===== config.mk =====
export PLATFORM = asap7
export DESIGN_NAME = wb_dpram_bridge
export DESIGN_NICKNAME = d
export VERILOG_FILES = /design/src/rtl/wb_dpram_bridge.sv
export SDC_FILE = /design/constraint.sdc
export NUM_CORES = 1
export LEC_CHECK = 0
export BUFFER_PORTS_ARGS = -buffer_cell BUFx4_ASAP7_75t_R
export CORE_MARGIN = 2
export CORE_UTILIZATION = 34
export CORNER = BC
export DETAILED_ROUTE_END_ITERATION = 12
export PLACE_DENSITY_LB_ADDON = 0.15
export SLEW_MARGIN = 0
export SYNTH_ARGS = -nofsm -noshare
export SYNTH_HDL_FRONTEND = slang
export SYNTH_SLANG_ARGS = --single-unit

===== constraint.sdc =====
# times in ps, capacitances in fF
create_clock -name clk -period 270 [get_ports clk]
set_clock_uncertainty 10 [all_clocks]
set_input_delay 0 -clock clk [delete_from_list [all_inputs] [get_ports clk]]
set_output_delay 0 -clock clk [all_outputs]
set_load 10 [all_outputs]

===== src/rtl/wb_dpram_bridge.sv =====
// Wishbone B3 slave bridging single and incrementing/wrapping burst cycles onto
// one byte-lane dual-port RAM. Reads use the RAM's registered output: the read
// address runs one beat ahead of the acknowledged beat, so data is ready on ack.
module wb_dpram_bridge #(
  parameter int SIZE = 32768,
  parameter int DW   = 64,
  localparam int AW  = $clog2(SIZE)
) (
  input  logic          clk,
  input  logic          rst_n,
  input  logic [31:0]   i_wb_adr,
  input  logic [DW-1:0] i_wb_dat,
  input  logic [7:0]    i_wb_sel,
  input  logic          i_wb_we,
  input  logic          i_wb_cyc,
  input  logic          i_wb_stb,
  input  logic [2:0]    i_wb_cti,
  input  logic [1:0]    i_wb_bte,
  output logic [DW-1:0] o_wb_rdt,
  output logic          o_wb_ack,
  output logic          o_wb_err,
  output logic [7:0]    o_ram_we,
  output logic [DW-1:0] o_ram_din,
  output logic [AW-1:0] o_ram_waddr,
  output logic [AW-1:0] o_ram_raddr,
  input  logic [DW-1:0] i_ram_dout
);

  localparam int         IW       = AW - 3;
  localparam logic [2:0] CTI_INCR = 3'b010;

  typedef enum logic [1:0] {IDLE, ACTIVE, ERR} state_t;

  state_t        state, state_nxt;
  logic [AW-1:0] addr_q, addr_nxt;
  logic [AW-1:0] adr_aligned, next_addr;
  logic [IW-1:0] idx, idx_inc, idx_nxt;
  logic          req, in_range;
  logic          unused_adr_lsb;

  assign req            = i_wb_cyc & i_wb_stb;
  assign adr_aligned    = {i_wb_adr[AW-1:3], 3'b000};
  assign in_range       = (i_wb_adr[31:AW] == '0);
  assign unused_adr_lsb = ^i_wb_adr[2:0];

  assign o_wb_rdt    = i_ram_dout;
  assign o_ram_din   = i_wb_dat;
  assign o_ram_waddr = addr_q;
  assign next_addr   = {idx_nxt, 3'b000};

  // Next beat index: linear wraps at the top of the RAM, wrap modes only step the low bits.
  always_comb begin
    idx     = addr_q[AW-1:3];
    idx_inc = idx + IW'(1);
    idx_nxt = idx_inc;
    case (i_wb_bte)
      2'b01:   idx_nxt = {idx[IW-1:2], idx_inc[1:0]};
      2'b10:   idx_nxt = {idx[IW-1:3], idx_inc[2:0]};
      2'b11:   idx_nxt = {idx[IW-1:4], idx_inc[3:0]};
      default: idx_nxt = idx_inc;
    endcase
  end

  // Next-state, beat address and bus/RAM strobes.
  always_comb begin
    state_nxt   = state;
    addr_nxt    = addr_q;
    o_wb_ack    = 1'b0;
    o_wb_err    = 1'b0;
    o_ram_we    = '0;
    o_ram_raddr = addr_q;
    case (state)
      IDLE: begin
        // Prefetch the first beat so its data is on i_ram_dout in the ack cycle.
        o_ram_raddr = adr_aligned;
        if (req) begin
          if (in_range) begin
            addr_nxt  = adr_aligned;
            state_nxt = ACTIVE;
          end else begin
            state_nxt = ERR;
          end
        end
      end
      ACTIVE: begin
        o_wb_ack = req;
        if (req) begin
          o_ram_raddr = next_addr;
          if (i_wb_we) o_ram_we = i_wb_sel;
          if (i_wb_cti == CTI_INCR) addr_nxt = next_addr;
          else                      state_nxt = IDLE;
        end else if (!i_wb_cyc) begin
          state_nxt = IDLE;
        end
      end
      ERR: begin
        o_wb_err  = req;
        state_nxt = IDLE;
      end
      default: state_nxt = IDLE;
    endcase
  end

  // State and beat-address register; reset aborts any burst in flight.
  always_ff @(posedge clk or negedge rst_n) begin
    if (!rst_n) begin
      state  <= IDLE;
      addr_q <= '0;
    end else begin
      state  <= state_nxt;
      addr_q <= addr_nxt;
    end
  end

endmodule


==> results of run 1 <==
[cell usage in the layout (no fill, tap or decap), drive strengths merged]
cell type / count
AND2: 10
OA22: 1
AO21: 23
TIELO: 6
XNOR2: 1
OAI21: 6
AO221: 7
INV: 20
OAI22: 2
AOI21: 5
OR2: 4
XOR2: 1
OA211: 1
OA21: 9
AO32: 4
DFFASRHQN: 14
AND3: 20
OA222: 1
TIEHI: 14
NOR2: 5
AND5: 2
NAND2: 10
AO222: 1
AOI22: 1
NOR3: 3
BUF: 238
OR4: 5
AND4: 8
OR3: 12
OR5: 1
AO22: 6
[worst min-delay path, cell delays in order]
cell	delay, ps
BUFx2	10
BUFx2	12
BUFx4	16
BUFx2	28
[routing by layer]
metal  share of wire [%]  up-vias
M1                     -     1201
M2                    30     1596
M3                    39      445
M4                    17      201
M5                    14        2
M6                     0        2
M7                     0        -
[Yosys cell counts]
library cell	number	area, um^2
INVx1	20	0.875
XNOR2x2	1	0.160
OR2x4	2	0.233
NAND2x1	10	0.875
BUFx2	140	10.2
AND4x1	6	0.612
AO32x1	4	0.467
AO222x2	1	0.175
BUFx3	1	0.0875
AO21x1	23	2.01
AO22x1	6	0.787
BUFx8	3	0.525
NOR3x1	3	0.481
OR3x4	3	0.394
AND2x2	10	0.875
OA21x2	9	0.919
NOR2x1	5	0.437
OR2x2	2	0.175
OR4x1	4	0.408
AND3x1	20	1.75
BUFx6f	3	0.437
TIELOx1	1	0.0437
OR3x1	9	0.787
OR4x2	1	0.117
DFFASRHQNx1	14	5.31
OA222x2	1	0.175
AOI21x1	5	0.583
TIEHIx1	1	0.0437
OR5x1	1	0.117
OA211x2	1	0.117
AND5x1	2	0.233
AND4x2	2	0.233
AOI22x1	1	0.146
XOR2x2	1	0.160
AO221x1	7	1.02
OAI22x1	2	0.292
OAI21x1	6	0.700
OA22x2	1	0.146
[flip-flops by register name, indices dropped and copies added (netlist names)]
| register | flops |
|---|---|
| o_ram_waddr | 12 |
| state | 2 |
[cell families after synthesis]
| kind of cell | after synthesis | share of synthesized area [%] |
|---|---|---|
| buffers and inverters | 167 | 36.6 |
| AND/OR/NAND/NOR | 80 | 23.3 |
| AO/OA/AOI/OAI | 67 | 22.8 |
| flip-flops | 14 | 16.0 |
| XOR/XNOR | 2 | 0.969 |
| other | 2 | 0.264 |
[area by class of cell]
class / count / area share (%)
repair buffers: 235 / 43.9
multi-input cells: 149 / 35.1
flip-flops and latches: 14 / 11.9
well taps: 70 / 4.59
inverters: 20 / 2.00
tie cells: 20 / 1.97
clock buffers: 3 / 0.492
[how the worst max path moves through the flow]
stage,start,endpoint,cells past startpoint
after floorplan,o_ram_waddr[8]$_DFFE_PN0P_,o_ram_raddr[11],6
after global placement,o_ram_waddr[3]$_DFFE_PN0P_,o_ram_raddr[11],6
after detailed placement,o_ram_waddr[5]$_DFFE_PN0P_,o_ram_raddr[11],6
after CTS,o_ram_waddr[5]$_DFFE_PN0P_,o_ram_raddr[11],6
after global routing,o_ram_waddr[5]$_DFFE_PN0P_,o_ram_raddr[11],6
final,o_ram_waddr[3]$_DFFE_PN0P_,o_ram_raddr[11],6
[stage by stage]
step / power (mW) / util [%] / area, um^2
floorplan: 0.277 / - / 33.9
global placement: 0.140 / 36.0 / 33.3
detailed placement: 0.140 / 36.0 / 33.3
CTS: 0.306 / 44.2 / 40.9
global route: 0.376 / 48.1 / 44.5
finish: 0.367 / 48.1 / 44.5
[what timing repair did]
action / 4_1_cts / 5_1_grt
gates resized for setup: 0 / 2
hold buffers: 101 / 49
hold endpoints to repair: 153 / 46
setup endpoints to repair: 0 / 3
[report_power, final]
part	switching, mW	internal [mW]
clock network	0.0267	0.0152
registers	0.000265	0.0481
logic	0.196	0.0805
==> metrics.txt, run 1 <==
Fin Hold WS -0.113 ps; outcome complete, but fails checks; pwr dens 8250 nW/um^2; max cap viols 0; Slowest cell on crit path DFFASRHQNx1; number of synthesis warnings 1; worst slew pin tran 88.5 ps; Filler cells 549; crit end category output pin; unique cell type count in the Yosys netlist 38; DRT M2 WL 462 um; Die Area 192 um^2; routed length per instance 3.05 um; nets 621; DP Wirelength 747 um; failing checks hold timing; HP Class in2async; register area 5.31 um^2; reg2reg end o_ram_waddr[10]$_DFFE_PN0P_; I/O Buffers 80; DR vias/cell 6.75; CTS root buffer BUFx2; CP top delay family simple AND/OR/NAND/NOR gates; M3 wire len 606 um; Worst-Skew Late Latency 32 ps; DR iter-0 viols 52; vias in the first global route 3161; worst setup margin 7.43 ps; Final Setup Violations 0; Max VDD drop 2.17 mV; proportion of layout cells with a drive suffix above 1 62.4%; reg2reg start state[0]$_DFFE_PN0P_; Num Clock Sinks 14; Final Critical Period 263 ps; R2R depth 6; final critical-path share of the clock period 97.2%; Detailed Route WL 1560 um; Final Max Slew Viols 0; Post-Syn Area per Cell 0.0997 um^2; Worst EP required 260 ps; static leakage 27.6 nW; Core Area 92.4 um^2; Starting Density 35.8%; Rows 35; Final ANT Viol Nets 0; first-pass GRT wire length 1920 um; instance count of the mapped netlist 332; grt M4 use 6.62%; Max Clock Freq 3810 MHz; deepest clock path buffer count 2; final hold violation count 2; GRT overflow 0; routability congestion estimate 0.560; placed cell count 358; M2 usage 14.6%; largest net degree at the start of global routing 20; Final TNS setup 0 ps; critical path cell sequence OR2x4 -> OR3x2 -> OR4x1 -> AO32x1 -> AO221x1 -> BUFx4; WP data arrival 253 ps; H-tree Lvls 1; via count 3447; Die X 13.9 um; reg-to-reg setup timing slack 33 ps; M4 wire length 265 um; Top Usage Layer GRT M2; iteration count of the initial detailed-routing pass 4; Critical Path Fanout Max 9; CTS tree built; Inserted Clock Buffers 3; Max-slew headroom 72.3%; multi-input logic area 15.6 um^2; mapped cell area 33.1 um^2; FF+latch count, synth 14; Worst setup SP type flip-flop; sequential share of the synthesized area 16.0%; Place WS 39.5 ps; CP bufs+invs 1; Reg clk slew, reported paths 20 ps; Die Y 13.9 um; Crit Path Category reg2out; Antenna diodes 0; RSZ-0062 raised after global routing false; Non-Filler Instances 511; # Post-CTS Setup Buffers 0; Top-Level Pins 346; gr usage total 7.78%; area grow syn2layout 34.3%; GR M3 Demand/Resource 11.6%; Worst path max stage delay 54 ps; DRC 0
(Power assumes the default switching activity.)
==> run 2: changes to the inputs <==
--- a/config.mk
+++ b/config.mk
@@ -5,7 +5,7 @@
 export SDC_FILE = /design/constraint.sdc
 export NUM_CORES = 1
 export LEC_CHECK = 0
-export BUFFER_PORTS_ARGS = -buffer_cell BUFx4_ASAP7_75t_R
+export BUFFER_PORTS_ARGS = -buffer_cell BUFx3_ASAP7_75t_R
 export CORE_MARGIN = 2
 export CORE_UTILIZATION = 34
 export CORNER = BC
==> run 2 against run 1 <==
  * The flow now finishes without violations
  * Clock-buffer cell count up 1
  * First-iteration DRC count shrank 17%
  * Via count down 1.2%
  * Largest power group unchanged
  * Critical path depth unchanged
  * Routed wire length down 0.51%
  * Maximum frequency increased by 1.6%
  * Largest cell class unchanged
  * Global-route usage shrank 0.45 points
==> metrics.txt, run 2 (synthesis results as in run 1) <==
crit end category output pin; placed instance area 32.0 um^2 (-3.8%); first-pass GRT wire length 1820 um (-5.6%); via count 3404 (-1.2%); Starting Density 35.8% (unchanged); Final ANT Viol Nets 0 (unchanged); Final Setup Violations 0 (unchanged); Max Clock Freq 3870 MHz (+1.6%); Worst setup SP type flip-flop; M4 wire length 254 um (-4.2%); Slowest cell on crit path DFFASRHQNx1; CTS root buffer BUFx2; DR iter-0 viols 43 (-17%); vias in the first global route 3012 (-4.7%); Inserted Clock Buffers 3 (unchanged); DRC 0 (unchanged); multi-input logic area 15.7 um^2 (+0.37%); Antenna diodes 0 (unchanged); CTS tree built; Critical Path Fanout Max 9 (unchanged); Largest register FFs 12 (unchanged); I/O Buffers 80 (unchanged); Reg clk slew, reported paths 22 ps (+3 ps); design area 44.7 um^2 (+0.46%); commonest non-fill, non-tap cell in the layout BUFx2; Final Critical Period 258 ps (-4.08 ps); DRT M2 WL 476 um (+3.0%); H-tree Lvls 1 (unchanged); static leakage 28.0 nW (+1.5%); GRT overflow 0 (unchanged); Detailed Route WL 1550 um (-0.51%); P_int 0.158 mW (+9.8%); routed length per instance 2.94 um (-3.5%); outcome complete, no violations; HP Class in2reg; deepest clock path buffer count 2 (unchanged); worst slew pin tran 87.8 ps (-0.739 ps); Comb power frac 71.6% (-3.8 points); WP data arrival 249 ps (-4 ps); Final Max Slew Viols 0 (unchanged); DR vias/cell 6.46 (-4.2%); RSZ-0062 raised after global routing false; DP Wirelength 738 um (-1.3%); register area 5.31 um^2 (unchanged); Num Clock Sinks 14 (unchanged); Crit Path Category reg2out; Die Y 13.9 um (unchanged); critical path cell sequence OR4x1 -> OR3x2 -> OR4x1 -> AO32x1 -> AO221x1 -> BUFx3; max cap viols 0 (unchanged); final hold violation count 0 (-2); Worst EP required 260 ps (about the same); Filler cells 555 (+1.1%); Die X 13.9 um (unchanged); clock network power share 15.9% (+4.5 points); Die Area 192 um^2 (unchanged); Worst-Skew Late Latency 33 ps (about the same); Max VDD drop 2.60 mV (+20%); Top-Level Pins 346 (unchanged); iteration count of the initial detailed-routing pass 4 (unchanged); Rows 35 (unchanged); M3 wire len 620 um (+2.3%); P_sw 0.227 mW (+1.8%); commonest non-fill, non-tap cells in the layout BUFx2, BUFx3, AO21x1, AND3x1, INVx1; Final TNS setup 0 ps (unchanged); nets 636 (+2.4%); area grow syn2layout 34.9%; final critical-path share of the clock period 95.7% (-1.5 points); pwr dens 8620 nW/um^2 (+4.5%); Worst path max stage delay 49 ps (-4 ps); Sequential Power Share 12.5% (-0.7 points); Net Sw Frac 59.0% (-1.8 points); most frequent CP cell OR4x1; Max-slew headroom 72.6% (+0.23 points); Core Area 92.4 um^2 (unchanged); routability congestion estimate 0.561 (+0.21%); largest net degree at the start of global routing 20 (unchanged); gr usage total 7.34% (-0.45 points); proportion of layout cells with a drive suffix above 1 63.7% (+1.3 points)
run 2: cell type report:
class	count	area share, %
inverter	20	1.99
multi-input combinational	149	35.1
timing repair buffer	250	43.7
tie	20	1.96
sequential	14	11.9
clock buffer	4	0.881
tap	70	4.57
run 2: final timing paths:
path                                             from                     endpoint  slack [ps]  cells past startpoint
hold reg to reg            o_ram_waddr[8]$_DFFE_PN0P_   o_ram_waddr[8]$_DFFE_PN0P_          38                      1
hold / removal                            i_wb_adr[8]   o_ram_waddr[8]$_DFFE_PN0P_           2                      6
setup reg to reg                 state[0]$_DFFE_PN0P_  o_ram_waddr[10]$_DFFE_PN0P_          38                      5
max in group asynchronous                       rst_n   o_ram_waddr[8]$_DFFE_PN0P_         233                      5
setup / recovery           o_ram_waddr[5]$_DFFE_PN0P_              o_ram_raddr[11]          12                      6
min in group asynchronous                       rst_n   o_ram_waddr[4]$_DFFE_PN0P_           6                      5
run 2: stage by stage:
step / total power [mW] / instances / hold WS [ps] / setup slack (ps) / utilization [%]
floorplan: 0.277 / 350 / -26.9 / 55.5 / -
global placement: 0.135 / 357 / -9.79 / 24.4 / 34.7
detailed placement: 0.135 / 357 / -9.79 / 23.0 / 34.7
CTS: 0.304 / 462 / -9.77 / 4.46 / 43.1
global route: 0.395 / 527 / 1.50 / 3.93 / 48.4
finish: 0.385 / 527 / 2.31 / 11.5 / 48.4
run 2: routing by layer:
| layer | up-vias | global-route usage [%] | part of all wire, % |
|---|---|---|---|
| M1 | 1232 | - | - |
| M2 | 1539 | 14.1 | 31 |
| M3 | 430 | 11.1 | 40 |
| M4 | 199 | 6.32 | 16 |
| M5 | 2 | 3.99 | 13 |
| M6 | 2 | 2.29 | 0 |
| M7 | - | 0 | 0 |
run 2: worst max-delay path, delay by kind of cell, from the launching register on:
| family | cells | cell delay, ps |
|---|---|---|
| flops | 1 | 49 |
| buf+inv | 1 | 21 |
| compound gates | 2 | 41 |
| simple gates | 3 | 100 |
run 2: power by group through the flow:
stage | combinational (mW) | clock [mW] | sequential [mW]
2_1_floorplan | 0.227 | 0 | 0.0499
3_3_place_gp | 0.0853 | 0 | 0.0499
3_5_place_dp | 0.0855 | 0 | 0.0499
4_1_cts | 0.194 | 0.0624 | 0.0483
5_1_grt | 0.282 | 0.0653 | 0.0483
6_report | 0.276 | 0.0611 | 0.0483
run 2: what timing repair did:
| action | 4_1_cts | 5_1_grt |
|---|---|---|
| endpoints found under the hold margin | 155 | 61 |
| endpoints found under the setup margin | 2 | 3 |
| hold buffers | 101 | 61 |
| setup buffers | 0 | 4 |
| resized for setup | 1 | 2 |
==> run 3: changes to the inputs <==
--- a/config.mk
+++ b/config.mk
@@ -5,9 +5,10 @@
 export SDC_FILE = /design/constraint.sdc
 export NUM_CORES = 1
 export LEC_CHECK = 0
+export ABC_AREA = 1
 export BUFFER_PORTS_ARGS = -buffer_cell BUFx3_ASAP7_75t_R
 export CORE_MARGIN = 2
-export CORE_UTILIZATION = 34
+export CORE_UTILIZATION = 37
 export CORNER = BC
 export DETAILED_ROUTE_END_ITERATION = 12
 export PLACE_DENSITY_LB_ADDON = 0.15
==> run 3 against run 2 <==
  * Sequential cell count unchanged
  * Clock-buffer cell count decreased by 1
  * Clock power down 30%
  * Register-to-register slack better by 5 ps
  * Synthesized area is 16% higher
  * Sequential share of layout area shrank 1.3 points
  * Critical endpoint is now o_ram_raddr[8]
  * Largest cell class is now multi-input gates
==> metrics.txt, run 3 <==
outcome complete, no violations; Crit Path Category reg2out; reg2reg start state[1]$_DFFE_PN0P_; commonest non-fill, non-tap cells in the layout BUFx2, BUFx3, NAND2x1, INVx1, OAI21x1; pwr dens 24200 nW/um^2 (+180%); DRC 0 (unchanged); Inserted Clock Buffers 3 (unchanged); GRT overflow 0 (unchanged); WP data arrival 246 ps (-3 ps); DP Wirelength 792 um (+7.3%); DRT M2 WL 462 um (-2.9%); gr usage total 7.19% (-0.14 points); nets 680 (+6.9%); Die Y 14.2 um (+2.2%); worst slew pin tran 61.2 ps (-26.6 ps); Starting Density 38.0% (+2.1 points); reg-to-reg setup timing slack 44 ps (+5 ps); R2R depth 8 (+3); dominant cells by area after synthesis BUFx2, DFFASRHQNx1, OAI21x1, NAND2x1, NOR2x1; Worst path max stage delay 63 ps (+14 ps); Final ANT Viol Nets 0 (unchanged); placed cell count 404 (+13%); CTS tree built; Core Area 101 um^2 (+9.2%); Fin Hold WS 2.54 ps (+0.227 ps); Top-Level Pins 346 (unchanged); Die Area 201 um^2 (+4.5%); iteration count of the initial detailed-routing pass 3 (-1); prevailing post-synth register cell DFFASRHQNx1; FF+latch count, synth 14 (unchanged); final hold violation count 0 (unchanged); Filler cells 616 (+11%); H-tree Lvls 1 (unchanged); first-pass GRT wire length 1840 um (+1.3%); DR iter-0 viols 22 (-49%); Post-Syn Area per Cell 0.103 um^2 (+3.0%); static leakage 28.5 nW (+1.7%); worst setup margin 14.3 ps (+2.77 ps); Final TNS setup 0 ps (unchanged); I/O Buffers 80 (unchanged); instance count of the mapped netlist 373 (+12%); RSZ-0062 raised after global routing false; Util after Layout 49.7% (+1.4 points); deepest clock path buffer count 2 (unchanged); M4 wire length 238 um (-6.3%); proportion of layout cells with a drive suffix above 1 59.6% (-4.1 points); cell with the most instances after synthesis BUFx2; reg2reg end o_ram_waddr[5]$_DFFE_PN0P_; Slowest cell on crit path DFFASRHQNx1; Place WS 45.8 ps (+22.9 ps); sequential share of the synthesized area 13.9% (-2.2 points); DR vias/cell 6.13 (-5.0%); worst hold path depth 6 (unchanged); Detailed Route WL 1550 um (about the same); placed instance area 37.7 um^2 (+18%); Max Clock Freq 3910 MHz (+1.1%); ys async rst share 100% (unchanged); Rows 37 (+5.7%); Num Clock Sinks 14 (unchanged); M3 wire len 619 um (-0.16%); Final Max Slew Viols 0 (unchanged); post-synth top area share 26.1% (-4.7 points); post-cts gate resize count 0 (-1); Final Critical Period 256 ps (-2.77 ps); Hold Path Sink state[0]$_DFFE_PN0P_; commonest non-fill, non-tap cell in the layout BUFx2; Worst-Skew Late Latency 32 ps (about the same); mapped cell area 38.3 um^2 (+16%); design area 50.2 um^2 (+12%); Reg clk slew, reported paths 19 ps (-3 ps); dominant cell type by area after synthesis BUFx2; hold_sp i_wb_adr[30]; Largest register FFs 12 (unchanged); Non-Filler Instances 574 (+8.9%); max cap viols 0 (unchanged); Max-slew headroom 80.9% (+8.3 points); Critical Path Fanout Max 20 (+11); multi-input logic area 20.4 um^2 (+30%); Final Total Pwr 1.21 mW (+210%); HP Class in2reg; routability congestion estimate 0.567 (+0.93%); Synth top cells by count BUFx2, NAND2x1, INVx1, OAI21x1, NOR2x1; Antenna diodes 0 (unchanged); Die X 14.2 um (+2.2%); unique cell type count in the Yosys netlist 36 (-5.3%); Worst EP required 260 ps (about the same); vias in the first global route 3185 (+5.7%); via count 3521 (+3.4%); crit end category output pin; Max VDD drop 5.62 mV (+120%); register area 5.31 um^2 (unchanged); final critical-path share of the clock period 94.7% (-1.0 points); CTS root buffer BUFx2; Final Setup Violations 0 (unchanged); routed length per instance 2.70 um (-8.1%); area grow syn2layout 31.0%; critical path cell sequence INVx4 -> NOR2x2 -> INVx3 -> AO21x1 -> OR3x1 -> NAND2x1 -> BUFx3; Worst setup SP type flip-flop; largest net degree at the start of global routing 21 (+5.0%); number of synthesis warnings 1 (unchanged)
[run 3: cell types whose count changed in the layout (fill, tap and decap cells not counted), sizes merged, moves of 11 or more]
cell	change
OAI21	+20
NOR2	+28
AOI21	+11
OR3	-11
AO21	-18
NAND2	+30
INV	+13
[run 3: power by group]
group / internal (mW) / switching [mW]
sequential: 0.130 / 0.0698
clock: 0.0152 / 0.0275
combinational: 0.281 / 0.688
total: 0.426 / 0.786
[run 3: critical path: cells and delay by family, from the launching register on]
| kind | cells | cell delay [ps] |
|---|---|---|
| AND/OR/NAND/NOR | 3 | 51 |
| flip-flops | 1 | 63 |
| AO/OA/AOI/OAI | 1 | 27 |
| buffers and inverters | 3 | 63 |
[run 3: cell type report]
type,instances,share of cell area (%)
Clock buffer,3,0.436
Inverter,33,3.22
Multi-Input combinational cell,179,40.6
Sequential cell,14,10.6
Tap cell,74,4.30
Tie cell,20,1.74
Timing Repair Buffer,251,39.1
[run 3: routing by layer]
metal  up-vias  part of all wire, %  GRT usage, %
M7           -                    0             0
M6           0                    0          2.61
M5           0                   15          3.82
M4         212                   15          5.13
M3         402                   40          11.5
M2        1619                   30          13.9
M1        1288                    -             -
[run 3: what timing repair did]
action                                  4_1_cts  5_1_grt
endpoints found under the setup margin        0        5
setup buffers                                 0        4
hold buffers                                101       62
endpoints found under the hold margin       156       62
[run 3: worst max-delay path by stage]
| stage | startpoint | endpoint | slack [ps] |
|---|---|---|---|
| finish | state[1]$_DFFE_PN0P_ | o_ram_raddr[8] | 14 |
| global placement | state[0]$_DFFE_PN0P_ | state[1]$_DFFE_PN0P_ | 48 |
| floorplan | o_ram_waddr[10]$_DFFE_PN0P_ | o_ram_raddr[13] | 73 |
| global route | state[1]$_DFFE_PN0P_ | o_ram_raddr[8] | 4 |
| CTS | state[0]$_DFFE_PN0P_ | o_ram_raddr[12] | 9 |
| detailed placement | state[0]$_DFFE_PN0P_ | state[1]$_DFFE_PN0P_ | 46 |
[run 3: cell families after synthesis]
kind of cell              synth area share (%)
other                                    0.228
buffers and inverters                     32.7
and+or+nand+nor                           31.6
xor gates and xnor gates                 0.837
AOI/OAI and AO/OA                         20.8
DFF                                       13.9
